**src/rtl/comp_ctrl_pkg.sv**
```systemverilog
// rtl/comp_ctrl_pkg.sv - shared types and constants for the compression job sequencer
package comp_ctrl_pkg;

  typedef enum logic [2:0] {
    ST_IDLE,
    ST_RST,
    ST_RUN,
    ST_DRAIN,
    ST_REPORT
  } state_t;

  localparam logic [1:0] CODE_OK    = 2'd0;
  localparam logic [1:0] CODE_CAP   = 2'd1;
  localparam logic [1:0] CODE_TMO   = 2'd2;
  localparam logic [1:0] CODE_ABORT = 2'd3;

  // Operation bit positions inside the control word, also used by the datapath decode.
  localparam int DC_ENC = 5;
  localparam int DC_DEC = 6;

  // op/cap are {decode, encode}; exactly one op bit and the unit must support it.
  function automatic logic op_supported(input logic [1:0] op, input logic [1:0] cap);
    return ((op == 2'b01) || (op == 2'b10)) && ((op & cap) != 2'b00);
  endfunction

endpackage

```
**src/rtl/comp_job_cnt.sv**
```systemverilog
// rtl/comp_job_cnt.sv - saturating RUN cycle counter plus watchdog
module comp_job_cnt #(
  parameter int CNT_W = 32,
  parameter int TMO_W = 24
) (
  input  logic             clk,
  input  logic             rst,
  input  logic             clr,
  input  logic             inc,
  output logic [CNT_W-1:0] cycles,
  output logic             timeout
);

  // Timeout flags the RUN cycle that brings the watchdog to all-ones.
  localparam logic [TMO_W-1:0] WD_LAST = ~TMO_W'(1);

  logic [TMO_W-1:0] wd;

  always_ff @(posedge clk or posedge rst) begin
    if (rst) begin
      cycles <= '0;
      wd     <= '0;
    end else if (clr) begin
      cycles <= '0;
      wd     <= '0;
    end else if (inc) begin
      if (cycles != '1) cycles <= cycles + CNT_W'(1);
      wd <= wd + TMO_W'(1);
    end
  end

  assign timeout = (wd == WD_LAST);

endmodule

```
**src/rtl/comp_job_ctrl.sv**
```systemverilog
// rtl/comp_job_ctrl.sv - one-at-a-time job sequencer for the compression datapath
module comp_job_ctrl
  import comp_ctrl_pkg::*;
#(
  parameter int RST_CYCLES = 4,
  parameter int TMO_W      = 24,
  parameter int CNT_W      = 32
) (
  input  logic             wb_clk_i,
  input  logic             wb_rst_i,
  input  logic             job_valid,
  output logic             job_ready,
  input  logic [23:0]      job_dc,
  input  logic             job_abort,
  input  logic [7:0]       m_cap,
  input  logic             m_endn,
  output logic             m_reset,
  output logic             m_enable,
  output logic [23:0]      dc,
  output logic             st_valid,
  input  logic             st_ready,
  output logic [1:0]       st_code,
  output logic [CNT_W-1:0] st_cycles,
  output logic             busy
);

  localparam int RC_W = (RST_CYCLES > 1) ? $clog2(RST_CYCLES) : 1;
  localparam logic [RC_W-1:0] RC_LAST = RC_W'(RST_CYCLES - 1);

  state_t            state, state_next;
  logic [RC_W-1:0]   rst_cnt, rst_cnt_next;
  logic [23:0]       dc_next;
  logic [1:0]        code_next;
  logic              cnt_clr, cnt_inc, timeout, accept;
  logic [1:0]        op, cap;

  logic unused_cap;
  assign unused_cap = ^{m_cap[7:DC_DEC+1], m_cap[DC_ENC-1:0]};

  assign op     = {job_dc[DC_DEC], job_dc[DC_ENC]};
  assign cap    = {m_cap[DC_DEC], m_cap[DC_ENC]};
  assign accept = job_valid && job_ready && (state == ST_IDLE);

  comp_job_cnt #(
    .CNT_W(CNT_W),
    .TMO_W(TMO_W)
  ) u_cnt (
    .clk    (wb_clk_i),
    .rst    (wb_rst_i),
    .clr    (cnt_clr),
    .inc    (cnt_inc),
    .cycles (st_cycles),
    .timeout(timeout)
  );

  always_comb begin
    state_next   = state;
    rst_cnt_next = rst_cnt;
    dc_next      = dc;
    code_next    = st_code;
    cnt_clr      = 1'b0;
    cnt_inc      = 1'b0;
    case (state)
      ST_IDLE: begin
        if (accept) begin
          dc_next      = job_dc;
          cnt_clr      = 1'b1;
          rst_cnt_next = '0;
          if (op_supported(op, cap)) begin
            state_next = ST_RST;
          end else begin
            state_next = ST_REPORT;
            code_next  = CODE_CAP;
          end
        end
      end
      ST_RST: begin
        if (job_abort) begin
          state_next = ST_DRAIN;
          code_next  = CODE_ABORT;
        end else if (rst_cnt == RC_LAST) begin
          state_next = ST_RUN;
        end else begin
          rst_cnt_next = rst_cnt + RC_W'(1);
        end
      end
      ST_RUN: begin
        // The exit cycle is still a RUN cycle, so it is counted too.
        cnt_inc = 1'b1;
        if (job_abort) begin
          state_next = ST_DRAIN;
          code_next  = CODE_ABORT;
        end else if (!m_endn) begin
          state_next = ST_DRAIN;
          code_next  = CODE_OK;
        end else if (timeout) begin
          state_next = ST_DRAIN;
          code_next  = CODE_TMO;
        end
      end
      ST_DRAIN: state_next = ST_REPORT;
      ST_REPORT: begin
        if (st_ready) begin
          state_next = ST_IDLE;
          dc_next    = '0;
        end
      end
      default: state_next = ST_IDLE;
    endcase
  end

  // Outputs are registered from the next state so they line up with it.
  always_ff @(posedge wb_clk_i or posedge wb_rst_i) begin
    if (wb_rst_i) begin
      state     <= ST_IDLE;
      rst_cnt   <= '0;
      dc        <= '0;
      st_code   <= CODE_OK;
      m_reset   <= 1'b1;
      m_enable  <= 1'b0;
      job_ready <= 1'b0;
      st_valid  <= 1'b0;
      busy      <= 1'b0;
    end else begin
      state     <= state_next;
      rst_cnt   <= rst_cnt_next;
      dc        <= dc_next;
      st_code   <= code_next;
      m_reset   <= (state_next == ST_RST) || (state_next == ST_DRAIN);
      m_enable  <= (state_next == ST_RUN);
      job_ready <= (state_next == ST_IDLE);
      st_valid  <= (state_next == ST_REPORT);
      busy      <= (state_next != ST_IDLE);
    end
  end

endmodule

```
**config.mk**
```make
export PLATFORM = asap7
export DESIGN_NAME = comp_job_ctrl
export DESIGN_NICKNAME = d
export VERILOG_FILES = /design/src/rtl/comp_ctrl_pkg.sv /design/src/rtl/comp_job_cnt.sv /design/src/rtl/comp_job_ctrl.sv
export SDC_FILE = /design/constraint.sdc
export NUM_CORES = 1
export LEC_CHECK = 0
export ABC_CLOCK_PERIOD_IN_PS = 440
export BUFFER_PORTS_ARGS = -buffer_cell BUFx2_ASAP7_75t_R
export CAP_MARGIN = 20
export CORE_ASPECT_RATIO = 1.25
export CORE_MARGIN = 2
export CORE_UTILIZATION = 35
export CORNER = BC
export CTS_CLUSTER_DIAMETER = 25
export CTS_CLUSTER_SIZE = 28
export DETAILED_ROUTE_END_ITERATION = 8
export HOLD_SLACK_MARGIN = 10.0
export SLEW_MARGIN = 30
export SYNTH_ARGS = -nofsm -noshare
export SYNTH_HDL_FRONTEND = slang
export SYNTH_HIERARCHICAL = 1
export SYNTH_MINIMUM_KEEP_SIZE = 0
export SYNTH_SLANG_ARGS = --single-unit
```
**constraint.sdc**
```tcl
# times in ps, capacitances in fF
create_clock -name wb_clk_i -period 440 [get_ports wb_clk_i]
set_input_delay 44 -clock wb_clk_i [delete_from_list [all_inputs] [get_ports wb_clk_i]]
set_output_delay 44 -clock wb_clk_i [all_outputs]
set_load 3 [all_outputs]
```
## Word-level counts from Yosys, hierarchy flattened

Cells that the tools add are included.

- Bits in registers: 92
- Bits of input ports: 38
- Output and inout port bits: 63
- Logic and storage cells: 84

- $add $sub $neg: 3
- Equal/unequal tests: 20
- Mux-type cells: 31
- Bitwise operators: 1
- Reduce and logical (&&, ||, !) cells: 18

Operators by type and width:

| kind | count |
|---|---|
| 24-bit two-way mux | 4 |
| 32-bit two-way mux | 3 |
| 24-bit case mux with 2 select lines | 1 |
| 32-bit by 1-bit adder with 32-bit output (second input constant) | 1 |
| 32-bit inequality test (second input constant) | 1 |
| 24-bit by 1-bit adder with 24-bit output (second input constant) | 1 |
| 24-bit == test (second input constant) | 1 |
| 3-bit two-way mux | 8 |
| 2-bit two-way mux | 9 |
| 3-bit case mux with 5 select lines | 1 |
| 3-bit by 2-bit == test with 1-bit output (second input constant) | 4 |
| 2-bit inequality test (second input constant) | 6 |
| 2-bit nonzero test | 5 |
| 3-bit by 1-bit == test with 1-bit output (second input constant) | 2 |
| 3-bit == test (second input constant) | 2 |
| 3-bit zero test | 2 |
| 2-bit case mux with 3 select lines | 1 |
| 3-bit nonzero test | 2 |
| 5-bit AND reduction | 1 |
| 2-bit == test (second input constant) | 2 |
| 4-bit inequality test (second input constant) | 1 |
| 2-bit case mux with 2 select lines | 1 |
| 4-bit AND reduction | 1 |
| 1-bit logical AND | 3 |
| 7 further kinds | 10 |

## Longest topological paths before layout

Gate-level depths: netlist of the first run.

- Word-level depth: 8
- Gate-level depth with buffers: 11
- Depth with buffers taken out: 8

## Hierarchy

The synthesis of the first run kept the hierarchy.

Modules (own cells, without submodules):

| module | times used | cells each | area an instance (µm²) | sequential area each (µm²) |
|---|---|---|---|---|
| comp_job_cnt | 1 | 349 | 47.837 | 21.228 |
| comp_job_ctrl | 1 | 156 | 24.830 | 13.268 |

## Worst setup path before layout of the first run

Ideal clock, no wire load.

- Path type: reg2reg
- Start: reg state[1]
- End: reg u_cnt.wd[19]
- Setup time: 14.6 ps
- Arrival time: 290.1 ps
- Data required time: 425.4 ps
- Path slack: 135.2 ps
- Cell stages (with the launch flop): 12
- Path buffers: 3
- Period minus slack after synthesis: 304.8 ps
- Cells stage by stage: DFFASRHQNx1 BUFx4f INVx1 AND3x1 BUFx3 INVx2 OR5x1 OR5x1 BUFx3 OR4x1 XOR2x2 AND2x2

- Elaborated cells between the ends (all ways): 8
- Classes of those cells: 1 x eq/ne; 4 x mux; 3 x reduce/logical

RTL lines:

| item | RTL line | RTL |
|---|---|---|
| from (decl) | comp_job_ctrl.sv:30 | `state_t state, state_next;` |
| from (signal assigned) | comp_job_ctrl.sv:125 | `state <= state_next;` |
| 3-bit by 2-bit == test with 1-bit output | comp_job_ctrl.sv:63 | `case (state)` |
| 1-bit two-way mux | comp_job_ctrl.sv:63 |  |
| via cnt_inc | comp_job_ctrl.sv:34 | `logic cnt_clr, cnt_inc, timeout, accept;` |
| 2-bit nonzero test (no source line) | n/a |  |
| to (signal assigned) | comp_job_cnt.sv:28 | `wd <= wd + TMO_W'(1);` |
| to (decl) | comp_job_cnt.sv:17 | `logic [TMO_W-1:0] wd;` |

The timed path passes the listed nets, and every way through them passes these cells.
A chain may end at the register's enable or synchronous reset.

## Final worst setup path of the first run

Ends and elaborated chain as after synthesis.

==> impl_metrics.yaml, run 1 <==
status:
  outcome: "completed"
power_and_ir_drop:
  finalPower_uw: 968
  p_sw_frac: 0.409
  powerDensity_nw_per_um2: 10900
  peakVddDrop_v: 0.00309
  pwr-share-seq: 0.364
  leakagePower_nw: 40.9
  pwr-share-comb: 0.438
  switchingPower_uw: 396
  internal-power_uw: 572
  clkPwrFrac: 0.199
yosys:
  ys_types: 39
  syn_area_um2: 72.7
  yosysSeqAreaShare: 0.475
  avgSynthCellArea_um2: 0.144
  synthTopCellsByArea: "DFFASRHQNx1 47%, OR3x1 5.1%, INVx1 4.8%"
  synthFlopType: "DFFASRHQNx1"
  yosys_warnings: 33
  async_reset_ff_frac: 1.00
  yosysTopAreaCell: "DFFASRHQNx1"
  ys_ff_latch: 91
  synthCells: 505
  synth_top_area_share: 0.475
job:
  maxCapViolations: 0
final_layout:
  diodes: 0
  final_nets: 743
  multiInputGateArea_um2: 32.0
  area_delta_synth_final_pct: 22.2
  finish.utilization: 0.435
  drive_gt1_frac: 0.311
  fillers: 1006
  ff_latch_area_um2: 34.5
  layout_commonest_cell: "BUFx2"
  final_cell_mix: "121 x BUFx2, 91 x DFFASRHQNx1, 91 x TIEHIx1, 80 x INVx1, 42 x OR3x1"
  instances_no_fill: 828
timing:
  slew_headroom: 0.600
  worstMarginPinSlew_ps: 128
  slew_viol_final: 0
  period_needed_ps: 342
  fin_ws_ps: 97.6
  fin_worst_skew_ps: 4.21
  rsz0062_at_grt: "false"
  setup_viol_count_final: 0
  finalCritPeriodShare: 0.778
  setup_tns_ps: 0
  max_freq_mhz: 2920
  hold_viol_final: 0
place:
  port-buffer-count: 94
  dp_hpwl_um: 1240
  dp.cells: 785
  routabilityCongestion: 0.530
  pre_cts_slack_ps: 104
global_routing:
  grt_usage: 0.0598
  grt_max_degree: 53
  grt-ovfl-total: 0
  grt_pass1_vias: 5140
  grt_pass1_wl_um: 2700
setup_path:
  r2r-start: "state[1]$_DFF_PP0_"
  crit_type: "reg -> reg"
  cp_slowest_cell: "DFFASRHQNx1"
  crit_fanout: 15
  worst-endpoint-required_ps: 476
  cp-end-kind: "flop"
  worstPathArrival_ps: 378
  reg2reg_slack_ps: 98
  cp_cell_sequence: "INVx1 > AND3x1 > INVx2 > OR5x1 > OR5x1 > OR4x1 > XOR2x2 > AND2x2"
  crit_buf_inv: 2
  slowest_delay_ps: 67
  worstReg2RegEnd: "u_cnt/wd[19]$_DFFE_PP0P_"
  cpMostUsedCell: "OR5x1"
  crit_family: "simple AND/OR/NAND/NOR gates"
  reg2regPathDepth: 8
  cp-start-kind: "flop"
die:
  ios: 101
  start_util: 0.356
  num_rows: 59
  die_h_um: 20.1
  die_w_um: 16.9
  core_region_area_um2: 204
  die_area_um2: 340
detailed_routing:
  vias: 5561
  firstDrtPassIters: 3
  finalWirelength_um: 1720
  drt_iter0_drc: 158
  vias_per_cell: 6.72
  drc: 0
  wl_per_cell_um: 2.07
  drtAntennaViolNets: 0
clocking:
  worstSkewPairLatency_ps: 50
  cts_max_level: 3
  clock-root-buffer: "BUFx4"
  cts_max_path_buffers: 2
  cts_tree: "built"
  cts_resized: 0
  cts_made_buffers: 9
  post-cts-setup-buffer-count: 0
  clk_pin_slew_ps: 21
  cts.sinks: 91
  cts_hold_buf: 24
hold_path:
  min_path_type: "in -> reg"
  whs_path_depth: 4
  hold_path_end: "st_valid$_DFF_PP0_"
  hp-start: "st_ready"
==> routing by layer <==
layer,share of wire,wire [um],track usage,up-vias
M1,-,-,-,2062
M2,0.39,675,0.139,3154
M3,0.48,827,0.117,308
M4,0.10,176,0.0222,37
M5,0.022,38,0.0139,0
M6,0,0,0,0
M7,0,0,0,-
==> cell type report <==
cell class	instances	share of cell area
tap	118	0.0388
timing repair buffer	126	0.106
inverter	83	0.0419
tie	91	0.0448
clock buffer	13	0.0166
multi-input combinational	303	0.361
sequential	91	0.389
clock inverter	3	0.00279
==> tightest hold or removal path: stages <==
cell and delay, ps:
BUFx2 11, NOR2x1 8, AOI22x1 9, NAND2x1 7
==> worst max path at each step <==
stage                        from                  endpoint  slack (ps)  depth (start not counted)
6_report       state[1]$_DFF_PP0_  u_cnt/wd[19]$_DFFE_PP0P_          98                          8
5_1_grt        state[1]$_DFF_PP0_  u_cnt/wd[19]$_DFFE_PP0P_          88                          8
3_3_place_gp   state[1]$_DFF_PP0_  u_cnt/wd[19]$_DFFE_PP0P_         108                          8
3_5_place_dp   state[1]$_DFF_PP0_  u_cnt/wd[19]$_DFFE_PP0P_         104                          8
2_1_floorplan  state[1]$_DFF_PP0_  u_cnt/wd[19]$_DFFE_PP0P_         135                         11
4_1_cts        state[1]$_DFF_PP0_  u_cnt/wd[19]$_DFFE_PP0P_          98                          8
==> kinds of logic after synthesis <==
kind of cell              Yosys count  synth area share
xor gates and xnor gates           11            0.0243
and+or+nand+nor                   192             0.248
AOI/OAI and AO/OA                 100             0.169
DFF                                91             0.475
buffers and inverters             109            0.0835
other                               2           0.00120
==> stage by stage <==
step | hold WS [ps] | instance area (um2)
after floorplan | 44.6 | 76.6
after global placement | 45.7 | 84.9
after detailed placement | 45.9 | 84.9
after CTS | 14.0 | 88.4
after global routing | 14.5 | 88.8
final | 16.1 | 88.8
==> synthesized netlist by cell type, types with 2 or more instances <==
cell         count
DFFASRHQNx1     91
AOI21x1          4
OR4x1           22
NOR2x1          21
INVx2            2
AO32x1           2
AOI211x1         8
BUFx6f           2
OR2x2            8
OR5x1            8
BUFx3            5
XOR2x2           7
NAND2x1         18
BUFx2           17
XNOR2x2          4
TIEHIx1          2
AND4x1          18
NOR3x1           2
INVx1           80
OA21x2           6
OA211x2         11
AO21x1          26
AND3x1          28
AO22x2          18
AND2x2          18
AND5x1           5
AO22x1           6
OR3x1           42
OAI21x1         14
==> power groups by stage <==
stage	clock network, mW	logic [mW]	registers [mW]
3_5_place_dp	0	0.417	0.360
4_1_cts	0.195	0.424	0.352
5_1_grt	0.203	0.444	0.356
3_3_place_gp	0	0.413	0.358
6_report	0.192	0.424	0.352
2_1_floorplan	0	0.351	0.346
==> registers in the layout (all words and copies together), names as in the netlist <==
name / cells
m_enable: 1
m_reset: 1
st_code: 2
u_cnt/wd: 24
u_cnt/cycles: 32
st_valid: 1
dc: 24
job_ready: 1
busy: 1
state: 2
rst_cnt: 2
(Power assumes the default switching activity.)
==> inputs of run 2 (changes only) <==
Settings changed: ABC_AREA set to 1, ABC_CLOCK_PERIOD_IN_PS 440 to 310.
Clock period 440 ps to 310 ps, I/O delays scaled along.
==> impl_metrics.yaml, run 2 <==
detailed_routing:
  drtAntennaViolNets: 0
  wl_per_cell_um: 1.87
  drt_iter0_drc: 82
  firstDrtPassIters: 4
  wl_m4_um: 118
  drc: 0
  wirelength_m2_um: 858
  vias: 6717
  vias_per_cell: 6.07
  finalWirelength_um: 2070
  m3_length_um: 1040
place:
  dp.cells: 1033
  port-buffer-count: 94
  dp_hpwl_um: 1560
  routabilityCongestion: 0.546
die:
  core_region_area_um2: 264
  ios: 101
  start_util: 0.356
  num_rows: 67
  die_w_um: 18.6
  die_area_um2: 416
  die_h_um: 22.3
timing:
  rsz0062_at_grt: "false"
  slew_viol_final: 0
  finalCritPeriodShare: 0.897
  fin_worst_skew_ps: 4.22
  period_needed_ps: 278
  slew_headroom: 0.598
  setup_tns_ps: 0
  setup_viol_count_final: 0
  max_freq_mhz: 3600
  hold_viol_final: 0
  worstMarginPinSlew_ps: 129
yosys:
  avgSynthCellArea_um2: 0.128
  yosysTopAreaCell: "DFFASRHQNx1"
  synth-xor-area-share: 0.0154
  yosys_warnings: 33
  syn_area_um2: 93.8
  yosys-top-cells-count: "135 x INVx1, 113 x NAND2x1, 103 x NOR2x1"
  synthAdderAreaFrac: 0
  yosysMostFrequentCell: "INVx1"
  synthFlopType: "DFFASRHQNx1"
  async_reset_ff_frac: 1.00
  yosysSeqAreaShare: 0.368
  synthTopCellsByArea: "DFFASRHQNx1 37%, OAI21x1 11%, NAND2x1 11%"
  ys_types: 30
  synth_top_area_share: 0.368
  synth_compound_area_frac: 0.194
  ys_ff_latch: 91
  synth_comb_area_leader: "simple AND/OR/NAND/NOR gates"
  yosys.area_share.simple: 0.327
  synthCells: 732
hold_path:
  min_path_type: "in -> reg"
  hp-start: "job_dc[6]"
  whs_path_depth: 4
  hold_path_end: "dc[6]$_DFFE_PP0P_"
final_layout:
  largest-register: "u_cnt/cycles"
  final_nets: 1005
  instances_no_fill: 1106
  area_delta_synth_final_pct: 20.8
  top_regs: "u_cnt/cycles: 32 flops, dc: 24 flops, u_cnt/wd: 24 flops"
  diodes: 0
  final_cell_mix: "151 x BUFx2, 135 x INVx1, 113 x NAND2x1, 103 x NOR2x1"
  drive_gt1_frac: 0.237
  largest_reg_flops: 32
  layout_commonest_cell: "BUFx2"
clocking:
  worstSkewPairLatency_ps: 51
  cts.sinks: 91
  cts_max_path_buffers: 2
  cts_made_buffers: 9
  clock-root-buffer: "BUFx4"
  clk_pin_slew_ps: 23
  cts_resized: 0
  cts_tree: "built"
  cts_max_level: 3
setup_path:
  crit_family: "simple AND/OR/NAND/NOR gates"
  reg2regPathDepth: 8
  crit_fanout: 22
  cp-start-kind: "flop"
  crit_type: "reg -> reg"
  worstReg2RegEnd: "u_cnt/cycles[26]$_DFFE_PP0P_"
  cp-end-kind: "flop"
  worst-endpoint-required_ps: 346
  cp_cell_sequence: "NOR2x2 > NAND2x2 > NOR2x2 > NAND2x2 > NOR2x1 > AOI21x1 > INVx2 > OAI21x1"
  cp_slowest_cell: "DFFASRHQNx1"
  worstPathArrival_ps: 314
  reg2reg_slack_ps: 32
  crit_buf_inv: 1
  slowest_delay_ps: 64
  r2r-start: "u_cnt/cycles[0]$_DFFE_PP0P_"
global_routing:
  grt-ovfl-total: 0
  grt_max_degree: 49
  grt_pass1_wl_um: 3290
  grt_pass1_vias: 6356
  grt_usage: 0.0608
power_and_ir_drop:
  powerDensity_nw_per_um2: 15300
  peakVddDrop_v: 0.00614
  leakagePower_nw: 51.3
status:
  outcome: "completed"
job:
  maxCapViolations: 0
==> run 2: cell count changes after synthesis, sizes merged, moves of 24 or more <==
cell and change:
AO22 -24, OR3 -40, NOR2 +87, OAI21 +76, NAND2 +99, INV +54
==> run 2: kinds of logic (layout without fill, tap and decap cells) <==
kind of cell	after synthesis	in the layout
AND/OR/NAND/NOR	312	312
buffers and inverters	165	316
AO/OA/AOI/OAI	153	153
flip-flops	91	91
XOR/XNOR	9	9
other	2	91
==> run 2: worst max path at each step <==
stage	startpoint	end	slack (ps)	cells past startpoint
4_1_cts	u_cnt/cycles[0]$_DFFE_PP0P_	u_cnt/cycles[18]$_DFFE_PP0P_	37	8
6_report	u_cnt/cycles[0]$_DFFE_PP0P_	u_cnt/cycles[26]$_DFFE_PP0P_	32	8
3_5_place_dp	u_cnt/cycles[0]$_DFFE_PP0P_	u_cnt/cycles[30]$_DFFE_PP0P_	41	8
3_3_place_gp	u_cnt/cycles[0]$_DFFE_PP0P_	u_cnt/cycles[26]$_DFFE_PP0P_	44	8
2_1_floorplan	state[0]$_DFF_PP0_	u_cnt/wd[22]$_DFFE_PP0P_	55	10
5_1_grt	u_cnt/cycles[1]$_DFFE_PP0P_	u_cnt/cycles[26]$_DFFE_PP0P_	20	8
==> run 2: layout make-up <==
class	count	area, um2
fill	1425	150
multi-input combinational	474	50.3
sequential	91	34.5
timing repair buffer	163	12.1
inverter	137	6.02
tie	91	3.98
tap	134	3.91
clock inverter	6	1.28
clock buffer	10	1.15
==> run 2: timing repair <==
item                      4_1_cts  5_1_grt
hold endpoints to repair       46        4
hold buffers                   53        4
setup buffers                   0        0
==> run 2: layer usage <==
layer	up-vias	GRT usage	part of all wire
M3	236	0.125	0.50
M5	0	0.0166	0.025
M2	3767	0.137	0.42
M6	0	0	0
M1	2668	-	-
M4	46	0.0151	0.057
M7	-	0	0
==> run 2: where the power goes <==
part / switching (mW) / internal (mW) / leakage (nW)
sequential: 0.112 / 0.468 / 9.57
clock: 0.179 / 0.110 / 1.45
combinational: 0.576 / 0.289 / 40.3
==> run 2: worst register-to-register path, stage by stage (launching register included) <==
cell and delay [ps]:
DFFASRHQNx1 64, NOR2x2 26, NAND2x2 23, NOR2x2 22
NAND2x2 26, NOR2x1 16, AOI21x1 15, INVx2 45
OAI21x1 27
==> run 2: per-stage QoR <==
stage / hold slack, ps / power, mW / instance area, um2 / setup WS [ps] / util
floorplan: 32.0 / 1.33 / 97.7 / 54.9 / -
global placement: 37.1 / 1.44 / 107 / 43.5 / 0.404
detailed placement: 37.4 / 1.45 / 107 / 40.7 / 0.404
CTS: 10.0 / 1.75 / 113 / 37.4 / 0.428
global route: 10.2 / 1.81 / 113 / 19.8 / 0.429
finish: 13.1 / 1.73 / 113 / 32.1 / 0.429
